[config.mk]
export PLATFORM = asap7
export DESIGN_NAME = mmio_store_tap
export DESIGN_NICKNAME = d
export VERILOG_FILES = /design/src/rtl/mmio_store_tap.sv
export SDC_FILE = /design/constraint.sdc
export NUM_CORES = 1
export LEC_CHECK = 0
export BUFFER_PORTS_ARGS = -buffer_cell BUFx2_ASAP7_75t_R
export CAP_MARGIN = 5
export CORE_MARGIN = 1
export CORE_UTILIZATION = 55
export CORNER = BC
export CTS_BUF_LIST = BUFx8_ASAP7_75t_R
export DETAILED_ROUTE_END_ITERATION = 8
export GPL_TIMING_DRIVEN = 0
export PLACE_DENSITY = 0.81
export RECOVER_POWER = 50
export SLEW_MARGIN = 15
export SYNTH_ARGS = -nofsm -noshare
export SYNTH_HDL_FRONTEND = slang
export SYNTH_SLANG_ARGS = --single-unit
[constraint.sdc]
# times in ps, capacitances in fF
create_clock -name clk -period 440 [get_ports clk]
set_input_delay 44 -clock clk [delete_from_list [all_inputs] [get_ports clk]]
set_output_delay 44 -clock clk [all_outputs]
set_load 10 [all_outputs]
[src/rtl/mmio_store_tap.sv]
// mmio_store_tap: passive snooper on the core->memory bus.
//   Captures every store into the MMIO window (address[ADDR_BIT] = 1) into a
//   first-word-fall-through FIFO and drains it over a valid/ready stream.
//   Also raises a sticky halt flag when HALT_ADDR appears on the address bus.
// Ports:
//   clk, resetn            clock (rising edge), async active-low reset
//   address, data_out, we  snooped core bus (address, store data, write enable)
//   out_valid, out_ready   output stream handshake
//   out_addr, out_data     head entry of the FIFO (registered)
//   out_tstamp             capture cycle of the head entry (only with macro)
//   fifo_full              FIFO holds DEPTH entries
//   drop_count             saturating count of stores lost while full
//   halt                   sticky end-of-program flag
//   drained                halt and FIFO empty
// Optional feature macro: MMIO_STORE_TAP_TSTAMP_EN adds a free-running 32-bit
//   cycle counter whose value is stored with each entry and shown on out_tstamp.
module mmio_store_tap #(
   parameter int unsigned DEPTH     = 8,
   parameter int unsigned ADDR_BIT  = 11,
   parameter logic [31:0] HALT_ADDR = 32'h0000_0FFC,
   parameter int unsigned CNT_W     = 16
) (
   input  logic             clk,
   input  logic             resetn,
   input  logic [31:0]      address,
   input  logic [31:0]      data_out,
   input  logic             we,
   output logic             out_valid,
   input  logic             out_ready,
   output logic [31:0]      out_addr,
   output logic [31:0]      out_data,
`ifdef MMIO_STORE_TAP_TSTAMP_EN
   output logic [31:0]      out_tstamp,
`endif
   output logic             fifo_full,
   output logic [CNT_W-1:0] drop_count,
   output logic             halt,
   output logic             drained
);

   localparam int unsigned PTR_W = $clog2(DEPTH);
   localparam int unsigned OCC_W = PTR_W + 1;
   localparam logic [OCC_W-1:0] OCC_FULL = OCC_W'(DEPTH);

   typedef struct packed {
`ifdef MMIO_STORE_TAP_TSTAMP_EN
      logic [31:0] tstamp;
`endif
      logic [31:0] addr;
      logic [31:0] data;
   } entry_t;

   entry_t             mem_q [DEPTH];
   entry_t             head_q, head_d;
   entry_t             push_entry;
   logic [PTR_W-1:0]   wr_ptr_q, wr_ptr_d;
   logic [PTR_W-1:0]   rd_ptr_q, rd_ptr_d;
   logic [OCC_W-1:0]   count_q, count_d;
   logic               valid_q, valid_d;
   logic               full_q, full_d;
   logic               halt_q, halt_d;
   logic               drained_q, drained_d;
   logic [CNT_W-1:0]   drop_q, drop_d;
   logic               push_req, pop, push_ok, drop;
`ifdef MMIO_STORE_TAP_TSTAMP_EN
   logic [31:0]        tstamp_q, tstamp_d;
`endif

   // Next-state logic for pointers, occupancy, head register and flags
   always_comb begin
      push_entry      = '0;
      push_entry.addr = address;
      push_entry.data = data_out;
`ifdef MMIO_STORE_TAP_TSTAMP_EN
      push_entry.tstamp = tstamp_q;
      tstamp_d          = tstamp_q + 32'd1;
`endif
      // halt_q is the pre-update value, so the store that sets halt is kept
      push_req = we && address[ADDR_BIT] && !halt_q;
      pop      = valid_q && out_ready;
      push_ok  = push_req && (!full_q || pop);
      drop     = push_req && full_q && !pop;

      wr_ptr_d = wr_ptr_q + PTR_W'(push_ok);
      rd_ptr_d = rd_ptr_q + PTR_W'(pop);
      count_d  = count_q + OCC_W'(push_ok) - OCC_W'(pop);

      // Head comes from the incoming store when nothing older remains,
      // otherwise from storage; it holds its last value once empty.
      head_d = head_q;
      if (count_d != '0) begin
         head_d = (count_q == OCC_W'(pop)) ? push_entry : mem_q[rd_ptr_d];
      end

      valid_d   = (count_d != '0);
      full_d    = (count_d == OCC_FULL);
      drop_d    = (drop && (drop_q != '1)) ? drop_q + CNT_W'(1) : drop_q;
      halt_d    = halt_q || (address == HALT_ADDR);
      drained_d = halt_d && (count_d == '0);
   end

   // Control and output registers
   always_ff @(posedge clk or negedge resetn) begin
      if (!resetn) begin
         wr_ptr_q  <= '0;
         rd_ptr_q  <= '0;
         count_q   <= '0;
         head_q    <= '0;
         valid_q   <= 1'b0;
         full_q    <= 1'b0;
         drop_q    <= '0;
         halt_q    <= 1'b0;
         drained_q <= 1'b0;
`ifdef MMIO_STORE_TAP_TSTAMP_EN
         tstamp_q  <= '0;
`endif
      end else begin
         wr_ptr_q  <= wr_ptr_d;
         rd_ptr_q  <= rd_ptr_d;
         count_q   <= count_d;
         head_q    <= head_d;
         valid_q   <= valid_d;
         full_q    <= full_d;
         drop_q    <= drop_d;
         halt_q    <= halt_d;
         drained_q <= drained_d;
`ifdef MMIO_STORE_TAP_TSTAMP_EN
         tstamp_q  <= tstamp_d;
`endif
      end
   end

   // Entry storage; contents are don't-care until written, so no reset
   always_ff @(posedge clk) begin
      if (push_ok) begin
         mem_q[wr_ptr_q] <= push_entry;
      end
   end

   assign out_valid  = valid_q;
   assign out_addr   = head_q.addr;
   assign out_data   = head_q.data;
`ifdef MMIO_STORE_TAP_TSTAMP_EN
   assign out_tstamp = head_q.tstamp;
`endif
   assign fifo_full  = full_q;
   assign drop_count = drop_q;
   assign halt       = halt_q;
   assign drained    = drained_q;

endmodule

==> impl_metrics.yaml, run 1 <==
final_layout:
  drive_above_1_share_pct: 26.4
  area_growth_syn_to_layout_pct: 8.82
  diodes: 0
  num-nets-final: 3665
  fin_cells: 3906
sta:
  finalCritPeriodShare_pct: 84.7
  rsz0062_at_grt: "no"
  tightest_slew_ps: 176
  layout_setup_ws_ps: 67.2
  fmax_ghz: 2.68
  period_minus_slack_ps: 373
  finalHoldViolations: 0
  fin_setup_tns_ps: 0
  max_slew_margin_pct: 45.0
  setup_viol: 0
  skew_ps: 4.87
  maxSlewViolCount: 0
drt:
  dr.pass1.iters: 7
  num_vias: 33400
  initialDrtViolationCount: 811
  wirelength_mm: 11.8
  drt.antenna.violating_nets: 0
  post_drt_via_cell_ratio: 8.56
  routedWlPerCell_um: 3.03
  drc: 0
synthesis:
  syn_area_um2: 438
  yosysMostFrequentCell: "AO21x1"
  ys_warn_count: 1
  synth_area_leaders: "DFFHQNx1, AO21x1, NOR2x1, DFFASRHQNx1, OAI22x1"
  ys_seq_area_share_pct: 42.2
  synth_top_area_share_pct: 34.1
  syn_area_per_cell_um2: 0.134
  ys_seq_elements: 606
  syn_inst: 3276
  synthTopCellsByCount: "AO21x1, NOR2x1, DFFHQNx1"
  netlist-cell-type-count: 43
  synth-async-reset-ratio_pct: 15.5
  yosys_most_used_dff: "DFFHQNx1"
  yosys.area.top_type: "DFFHQNx1"
power_and_ir_drop:
  ir_drop_mv: 8.13
  p_leak_uw: 0.266
  p_per_area_nw_per_um2: 28800
clock_network:
  cts-root-buf: "BUFx8"
  cts_tree: "done"
  htreeDepth: 3
  clkSinkCount: 606
  numCtsBuffers: 70
  postCtsSetupRepairBufs: 0
  cts.clk_slew.worst_paths_ps: 12
  cts_max_path_buffers: 3
  clk_latency_ps: 71
placement:
  place_hpwl_mm: 8.08
  place.gp.congestion: 0.612
  io_buffer_count: 87
  dp.cells: 3719
  post-place-ws_ps: 77.2
die:
  row_count: 104
  die_area_um2: 914
  start_util_pct: 55.4
  die-height_um: 30.2
  io_pins: 152
  die_w_um: 30.2
  coreArea_um2: 792
critical_path:
  cpMostUsedCell: "BUFx2"
  cp_cell_sequence: "BUFx2 > INVx1 > AND3x1 > NOR2x1 > NOR2x1 > FAx1 > AND4x1 > AND2x2 > BUFx2 > BUFx2 > AO21x1 > OA221x2"
  rr_worst_depth: 12
  critPathBufInv: 4
  cp_max_fo: 10
  worstSetupPathDepth: 12
  path_delay_family: "buffers and inverters"
  end_kind: "flip-flop"
  worstSetupPathType: "flip-flop to flip-flop"
  critical_path.max_stage_delay_ps: 40
  setup.worst_path.start_class: "flip-flop"
  crit_slowest_cell: "FAx1"
  crit_required_ps: 494
  cp_data_arrival_time_ps: 427
min_path:
  hold_path.class: "primary input to flip-flop"
  hold_path_depth: 3
run:
  max-cap-violations: 0
grt:
  m2_usage_pct: 34.5
  grt_pass1_vias: 29200
  m3_usage_pct: 30.7
  grt_pass1_wl_mm: 17.2
  grt_max_degree: 48
  grtUsageTotal_pct: 15.0
  overflow: 0
  m4_usage_pct: 4.93
  grt_most_used_layer: "M2"
run_status:
  status: "complete, no violations"
[kinds of logic after synthesis]
family	synth area share (%)
compound gates	29.3
simple gates	18.4
buf+inv	9.42
flops	42.2
xor+xnor	0.625
fa+ha+maj	0.0466
other cells	0.00998
[repair_timing]
action / in CTS / in global routing
hold buffers: 66 / 0
hold endpoints to repair: 514 / 0
resized for setup: 0 / 0
[routing by layer]
metal / wire length, µm / vias to the layer above / part of all wire, %
M1: - / 11900 / -
M2: 3870 / 18200 / 33
M3: 5760 / 2992 / 49
M4: 1860 / 345 / 16
M5: 335 / 15 / 2.8
M6: 12 / 0 / 0.10
M7: 0 / - / 0
[sequential cells by signal, indices dropped and copies added (netlist names)]
| signal | cells |
|---|---|
| drop_count | 16 |
| count_q | 4 |
| out_addr | 32 |
| out_data | 32 |
| fifo_full | 1 |
| out_valid | 1 |
| drained | 1 |
| halt | 1 |
| mem_q | 512 |
| wr_ptr_q | 3 |
| rd_ptr_q | 3 |
[worst reg2reg max path, stage delays in order, from the launching register on]
cell and delay (ps):
DFFASRHQNx1 38, BUFx2 22, INVx1 29, AND3x1 32, NOR2x1 16, NOR2x1 14
FAx1 40, AND4x1 29, AND2x2 21, BUFx2 32, BUFx2 40, AO21x1 27
OA221x2 16
[worst paths after layout]
check / startpoint / to / slack [ps]
min: data_out[10] / mem_q[5][10]$_DFFE_PP_ / 10
max in group asynchronous: resetn / out_data[14]$_DFFE_PN0P_ / 351
min reg2reg: drop_count[15]$_DFFE_PN0P_ / drop_count[15]$_DFFE_PN0P_ / 43
max: out_valid$_DFF_PN0_ / out_data[14]$_DFFE_PN0P_ / 67
max reg2reg: out_valid$_DFF_PN0_ / out_data[14]$_DFFE_PN0P_ / 67
min in group asynchronous: resetn / out_addr[15]$_DFFE_PN0P_ / 20
[cell type report]
class                      instances  area, µm²
tap                              261       7.61
fill                            4070        315
sequential                       606        185
inverter                         296       13.0
clock inverter                    41       2.00
timing repair buffer             155       11.3
clock buffer                      80       14.0
multi-input combinational       2021        212
buffer                           352       28.0
tie                               94       4.11
[cell usage in the layout, fill, tap and decap left out, drive strengths merged, types with 3 or more instances in the layout]
master / n
AND2: 7
AND3: 202
AND4: 8
AO21: 574
AO32: 3
AOI21: 3
BUF: 587
DFFASRHQN: 94
DFFHQN: 512
INV: 337
NAND2: 7
NOR2: 515
OA21: 4
OA211: 69
OA22: 62
OA221: 64
OA33: 63
OAI21: 66
OAI22: 191
OR2: 75
OR3: 7
OR4: 70
OR5: 7
TIEHI: 94
XNOR2: 14
XOR2: 3
[where the power goes]
part / switching (µW) / total, µW / internal [µW]
clock: 766 / 1610 / 842
combinational: 3550 / 6990 / 3440
sequential: 1040 / 5120 / 4080
[through the flow]
step                      hold WS, ps  util, %  power [µW]  area (µm²)
final                            9.64     60.3       13700         477
after global routing             6.21     60.3       14000         477
after CTS                        4.66     60.4       13600         478
after detailed placement         40.7     57.7       12100         457
after global placement           40.5     57.6       12000         456
after floorplan                  27.1        -       11100         442
(Power assumes the default switching activity.)
==> inputs of run 2 (changes only) <==
==> constraint.sdc (replaced) <==
# times in ps, capacitances in fF
create_clock -name clk -period 390 [get_ports clk]
set_input_delay 39 -clock clk [delete_from_list [all_inputs] [get_ports clk]]
set_output_delay 39 -clock clk [all_outputs]
set_load 10 [all_outputs]
==> impl_metrics.yaml, run 2 (synthesis gave the netlist of run 1 again) <==
grt:
  grt_pass1_wl_mm: 17.3
  overflow: 0
  grt_max_degree: 48
  grt_pass1_vias: 29300
  grtUsageTotal_pct: 15.1
placement:
  place_hpwl_mm: 8.08
  place.gp.congestion: 0.612
  post-place-ws_ps: 32.2
  io_buffer_count: 87
  place_area_um2: 457
die:
  die-height_um: 30.2
  start_util_pct: 55.4
  coreArea_um2: 792
  die_w_um: 30.2
  row_count: 104
  io_pins: 152
  die_area_um2: 914
sta:
  tightest_slew_ps: 181
  finalCritPeriodShare_pct: 93.1
  setup_viol: 0
  skew_ps: 5.35
  rsz0062_at_grt: "no"
  max_slew_margin_pct: 43.5
  fin_setup_tns_ps: 0
  finalHoldViolations: 0
  fmax_ghz: 2.75
  layout_setup_ws_ps: 26.9
  maxSlewViolCount: 0
  period_minus_slack_ps: 363
final_layout:
  largest_reg_flops: 512
  drive_above_1_share_pct: 26.5
  ff_latch_area_um2: 185
  num-nets-final: 3670
  multi_input_area_um2: 212
  layout_common_cells: "AO21x1, NOR2x1, DFFHQNx1"
  largest-register: "mem_q"
  diodes: 0
  nFillCells: 4066
  design_area_um2: 477
  layout_commonest_cell: "AO21x1"
  area_growth_syn_to_layout_pct: 8.93
drt:
  drc: 0
  num_vias: 33400
  initialDrtViolationCount: 836
  wirelength_mm: 11.8
  dr.pass1.iters: 6
  drt.antenna.violating_nets: 0
  routedWlPerCell_um: 3.02
  post_drt_via_cell_ratio: 8.55
critical_path:
  cp_max_fo: 10
  crit_required_ps: 444
  worstSetupPathType: "flip-flop to flip-flop"
  end_kind: "flip-flop"
  cp_data_arrival_time_ps: 417
  rr_worst_depth: 12
  setup.worst_path.start_class: "flip-flop"
power_and_ir_drop:
  p_leak_uw: 0.267
  ir_drop_mv: 9.21
  p_int_uw: 9440
  pwr-share-seq_pct: 37.3
  netSwitchingPower_uw: 6040
  pwr-share-comb_pct: 51.0
  power.total_uw: 15500
  p_per_area_nw_per_um2: 32400
  switching_share_pct: 39.0
  p_clk_share_pct: 11.7
clock_network:
  cts_tree: "done"
  cts.clk_slew.worst_paths_ps: 12
  cts_max_path_buffers: 3
  postCtsSetupRepairBufs: 0
  htreeDepth: 3
  numCtsBuffers: 70
  ctsHoldBuffers: 71
  clk_latency_ps: 70
  clkSinkCount: 606
  cts-root-buf: "BUFx8"
  cts_resized: 0
run_status:
  status: "complete, no violations"
min_path:
  hold_path.class: "primary input to flip-flop"
  hold_path_depth: 3
run:
  max-cap-violations: 0
run 2: changes by cell type in the layout (fill, tap and decap cells not counted):
cell    before  now
AND3x1     201  202
BUFx2      424  429
AND4x2       0    1
AND3x2       1    0
INVx2        4    3
AND4x1       8    7
INVx8        0    1
run 2: routing by layer:
| layer | routed length, µm | track usage (%) | up-vias | part of all wire [%] |
|---|---|---|---|---|
| M1 | - | - | 11900 | - |
| M5 | 342 | 3.27 | 6 | 2.9 |
| M2 | 3880 | 34.5 | 18200 | 33 |
| M6 | 8 | 0 | 0 | 0.068 |
| M3 | 5760 | 30.7 | 2968 | 49 |
| M4 | 1830 | 4.93 | 332 | 16 |
| M7 | 0 | 0 | - | 0 |
run 2: stage by stage:
step	hold WS [ps]	utilization, %	cells
after floorplan	22.1	-	3369
after global placement	40.5	57.6	3717
after detailed placement	40.7	57.7	3719
after CTS	0.0345	60.4	3911
after global routing	1.33	60.3	3911
final	5.12	60.3	3911
run 2: worst paths after layout:
kind                                       startpoint                         end  slack (ps)
max                                    halt$_DFF_PN0_    out_data[16]$_DFFE_PN0P_          27
min                                      data_out[10]      mem_q[7][10]$_DFFE_PP_           5
max reg2reg                            halt$_DFF_PN0_    out_data[16]$_DFFE_PN0P_          27
min reg2reg                drop_count[15]$_DFFE_PN0P_  drop_count[15]$_DFFE_PN0P_          43
max in group asynchronous                      resetn    out_data[16]$_DFFE_PN0P_         305
min in group asynchronous                      resetn    out_addr[15]$_DFFE_PN0P_          14
run 2: worst max-delay path, stage by stage, from the launching register on:
cell	delay [ps]
DFFASRHQNx1	50
AND3x1	26
OA211x2	35
NOR2x1	13
NOR2x1	14
FAx1	23
XNOR2x2	27
AND4x1	24
AND2x2	21
BUFx2	32
BUFx2	33
AO21x1	20
OA221x2	16
run 2: cell type report:
| class | count | area share [%] |
|---|---|---|
| Buffer | 352 | 5.87 |
| Clock buffer | 80 | 2.93 |
| Clock inverter | 41 | 0.418 |
| Inverter | 296 | 2.75 |
| Multi-Input combinational cell | 2021 | 44.4 |
| Sequential cell | 606 | 38.7 |
| Tap cell | 261 | 1.59 |
| Tie cell | 94 | 0.861 |
| Timing Repair Buffer | 160 | 2.44 |
run 2: power by group through the flow:
stage	registers (µW)	clock network, µW	logic, µW
4_1_cts	5770	1800	7810
5_1_grt	5840	1880	8100
2_1_floorplan	5740	0	6740
6_report	5780	1810	7890
3_5_place_dp	5840	0	7770
3_3_place_gp	5830	0	7700
==> inputs of run 3 (changes only) <==
--- a/config.mk
+++ b/config.mk
@@ -5,7 +5,7 @@
 export SDC_FILE = /design/constraint.sdc
 export NUM_CORES = 1
 export LEC_CHECK = 0
-export BUFFER_PORTS_ARGS = -buffer_cell BUFx2_ASAP7_75t_R
+export BUFFER_PORTS_ARGS = -buffer_cell BUFx4_ASAP7_75t_R
 export CAP_MARGIN = 5
 export CORE_MARGIN = 1
 export CORE_UTILIZATION = 55
==> impl_metrics.yaml, run 3 (synthesis gave the netlist of run 1 again) <==
run_status:
  status: "finished, violations left"
  failed_checks: "capacitance limit, slew limit"
sta:
  fin_setup_tns_ps: 0
  skew_ps: 5.55
  finalCritPeriodShare_pct: 92.6
  finalHoldViolations: 0
  setup_viol: 0
  max_slew_margin_pct: -23.5
  period_minus_slack_ps: 361
  maxSlewViolCount: 95
  tightest_slew_ps: 395
  fmax_ghz: 2.77
  rsz0062_at_grt: "no"
drt:
  num_vias: 33400
  routedWlPerCell_um: 3.01
  post_drt_via_cell_ratio: 8.53
  drc: 0
  wl_m4_mm: 1.85
  wirelength_mm: 11.8
  wl_m2_mm: 3.87
  wl_m3_mm: 5.65
  dr.pass1.iters: 4
  initialDrtViolationCount: 885
  drt.antenna.violating_nets: 0
die:
  coreArea_um2: 792
  start_util_pct: 55.4
  die_area_um2: 914
  row_count: 104
  io_pins: 152
  die_w_um: 30.2
  die-height_um: 30.2
clock_network:
  numCtsBuffers: 70
  cts_resized: 0
  clkSinkCount: 606
  cts_max_path_buffers: 3
  cts.clk_slew.worst_paths_ps: 13
  cts-root-buf: "BUFx8"
  htreeDepth: 3
  cts_tree: "done"
  clk_latency_ps: 71
critical_path:
  cp_data_arrival_time_ps: 415
  cp_cell_sequence: "AND3x1 > OA211x2 > NOR2x1 > NOR2x1 > FAx1 > XNOR2x2 > AND4x1 > AND2x2 > BUFx2 > BUFx2 > AO21x1 > OA221x2"
  end_kind: "flip-flop"
  crit_required_ps: 444
  critical_path.max_stage_delay_ps: 51
  reg2reg_to: "out_data[30]$_DFFE_PN0P_"
  setup.worst_path.start_class: "flip-flop"
  rr_worst_depth: 12
  reg2reg_setup_slack_ps: 29
  r2r_start: "halt$_DFF_PN0_"
  worstSetupPathType: "flip-flop to flip-flop"
  cp_max_fo: 10
  crit_slowest_cell: "DFFASRHQNx1"
final_layout:
  fin_util_pct: 60.3
  largest-register: "mem_q"
  layout_common_cells: "AO21x1, NOR2x1, DFFHQNx1"
  layout_commonest_cell: "AO21x1"
  num-nets-final: 3661
  largest_reg_flops: 512
  drive_above_1_share_pct: 26.3
  nFillCells: 4081
  fin_cells: 3910
  ff_latch_area_um2: 185
  diodes: 0
  area_growth_syn_to_layout_pct: 8.95
  multi_input_area_um2: 212
grt:
  grt_pass1_vias: 29300
  grt_pass1_wl_mm: 17.2
  overflow: 0
  grtUsageTotal_pct: 15.0
  grt_max_degree: 95
placement:
  place.gp.congestion: 0.613
  io_buffer_count: 87
  place_hpwl_mm: 7.97
  dp.cells: 3717
min_path:
  hold_path.class: "primary input to flip-flop"
  hold_path_depth: 3
  min-delay-start: "data_out[14]"
  min_to: "mem_q[6][14]$_DFFE_PP_"
power_and_ir_drop:
  power.total_uw: 15500
  p_per_area_nw_per_um2: 32500
  ir_drop_mv: 8.68
  p_leak_uw: 0.267
run:
  max-cap-violations: 1
==> run 3: routing by layer <==
layer | GRT usage, % | vias up | part of all wire (%)
M5 | 3.56 | 10 | 3.3
M4 | 4.85 | 365 | 16
M3 | 30.4 | 2991 | 48
M1 | - | 11900 | -
M7 | 0 | - | 0
M2 | 34.2 | 18100 | 33
M6 | 0 | 0 | 0.043
==> run 3: layout make-up <==
type                    instances  share of cell area [%]
multi-input cells            2021                    44.4
flip-flops and latches        606                    38.7
plain buffers                 352                    5.87
clock buffers                  83                    3.04
inverters                     296                    2.75
repair buffers                151                    2.32
well taps                     261                    1.59
tie cells                      94                   0.861
clock inverters                46                   0.458
==> run 3: what timing repair did <==
action                                 CTS  global route
endpoints found under the hold margin  512             0
setup buffers                            0             0
hold buffers                            64             0
==> run 3: where the power goes <==
group / internal [µW] / leakage, µW / switching [µW]
registers: 4610 / 0.0894 / 1170
clock network: 986 / 0.0136 / 871
logic: 3880 / 0.164 / 3990
total: 9480 / 0.267 / 6040
==> run 3: metrics by stage <==
| step | setup WS [ps] | hold WS [ps] | area, µm² |
|---|---|---|---|
| 6_report | 28.7 | 4.33 | 477 |
| 5_1_grt | 19.2 | 2.26 | 477 |
| 4_1_cts | 38.2 | 0.734 | 480 |
| 3_5_place_dp | 33.6 | 41.6 | 459 |
| 3_3_place_gp | 34.8 | 39.9 | 459 |
| 2_1_floorplan | 86.3 | 22.1 | 442 |
==> run 3: worst max path at each step <==
stage / start / endpoint / slack, ps / depth (start not counted)
2_1_floorplan: halt$_DFF_PN0_ / out_addr[0]$_DFFE_PN0P_ / 86 / 12
3_3_place_gp: address[11] / out_addr[2]$_DFFE_PN0P_ / 35 / 13
3_5_place_dp: address[11] / out_addr[2]$_DFFE_PN0P_ / 34 / 13
4_1_cts: halt$_DFF_PN0_ / out_addr[1]$_DFFE_PN0P_ / 38 / 12
5_1_grt: halt$_DFF_PN0_ / out_data[28]$_DFFE_PN0P_ / 19 / 12
6_report: halt$_DFF_PN0_ / out_data[30]$_DFFE_PN0P_ / 29 / 12
==> run 3: worst max-delay path: cells and delay by family (launching register included) <==
family | cells | cell delay [ps]
buffers and inverters | 2 | 66
adder cells (fa/ha/maj) | 1 | 22
flip-flops | 1 | 51
AND/OR/NAND/NOR | 5 | 98
AO/OA/AOI/OAI | 3 | 71
XOR/XNOR | 1 | 26
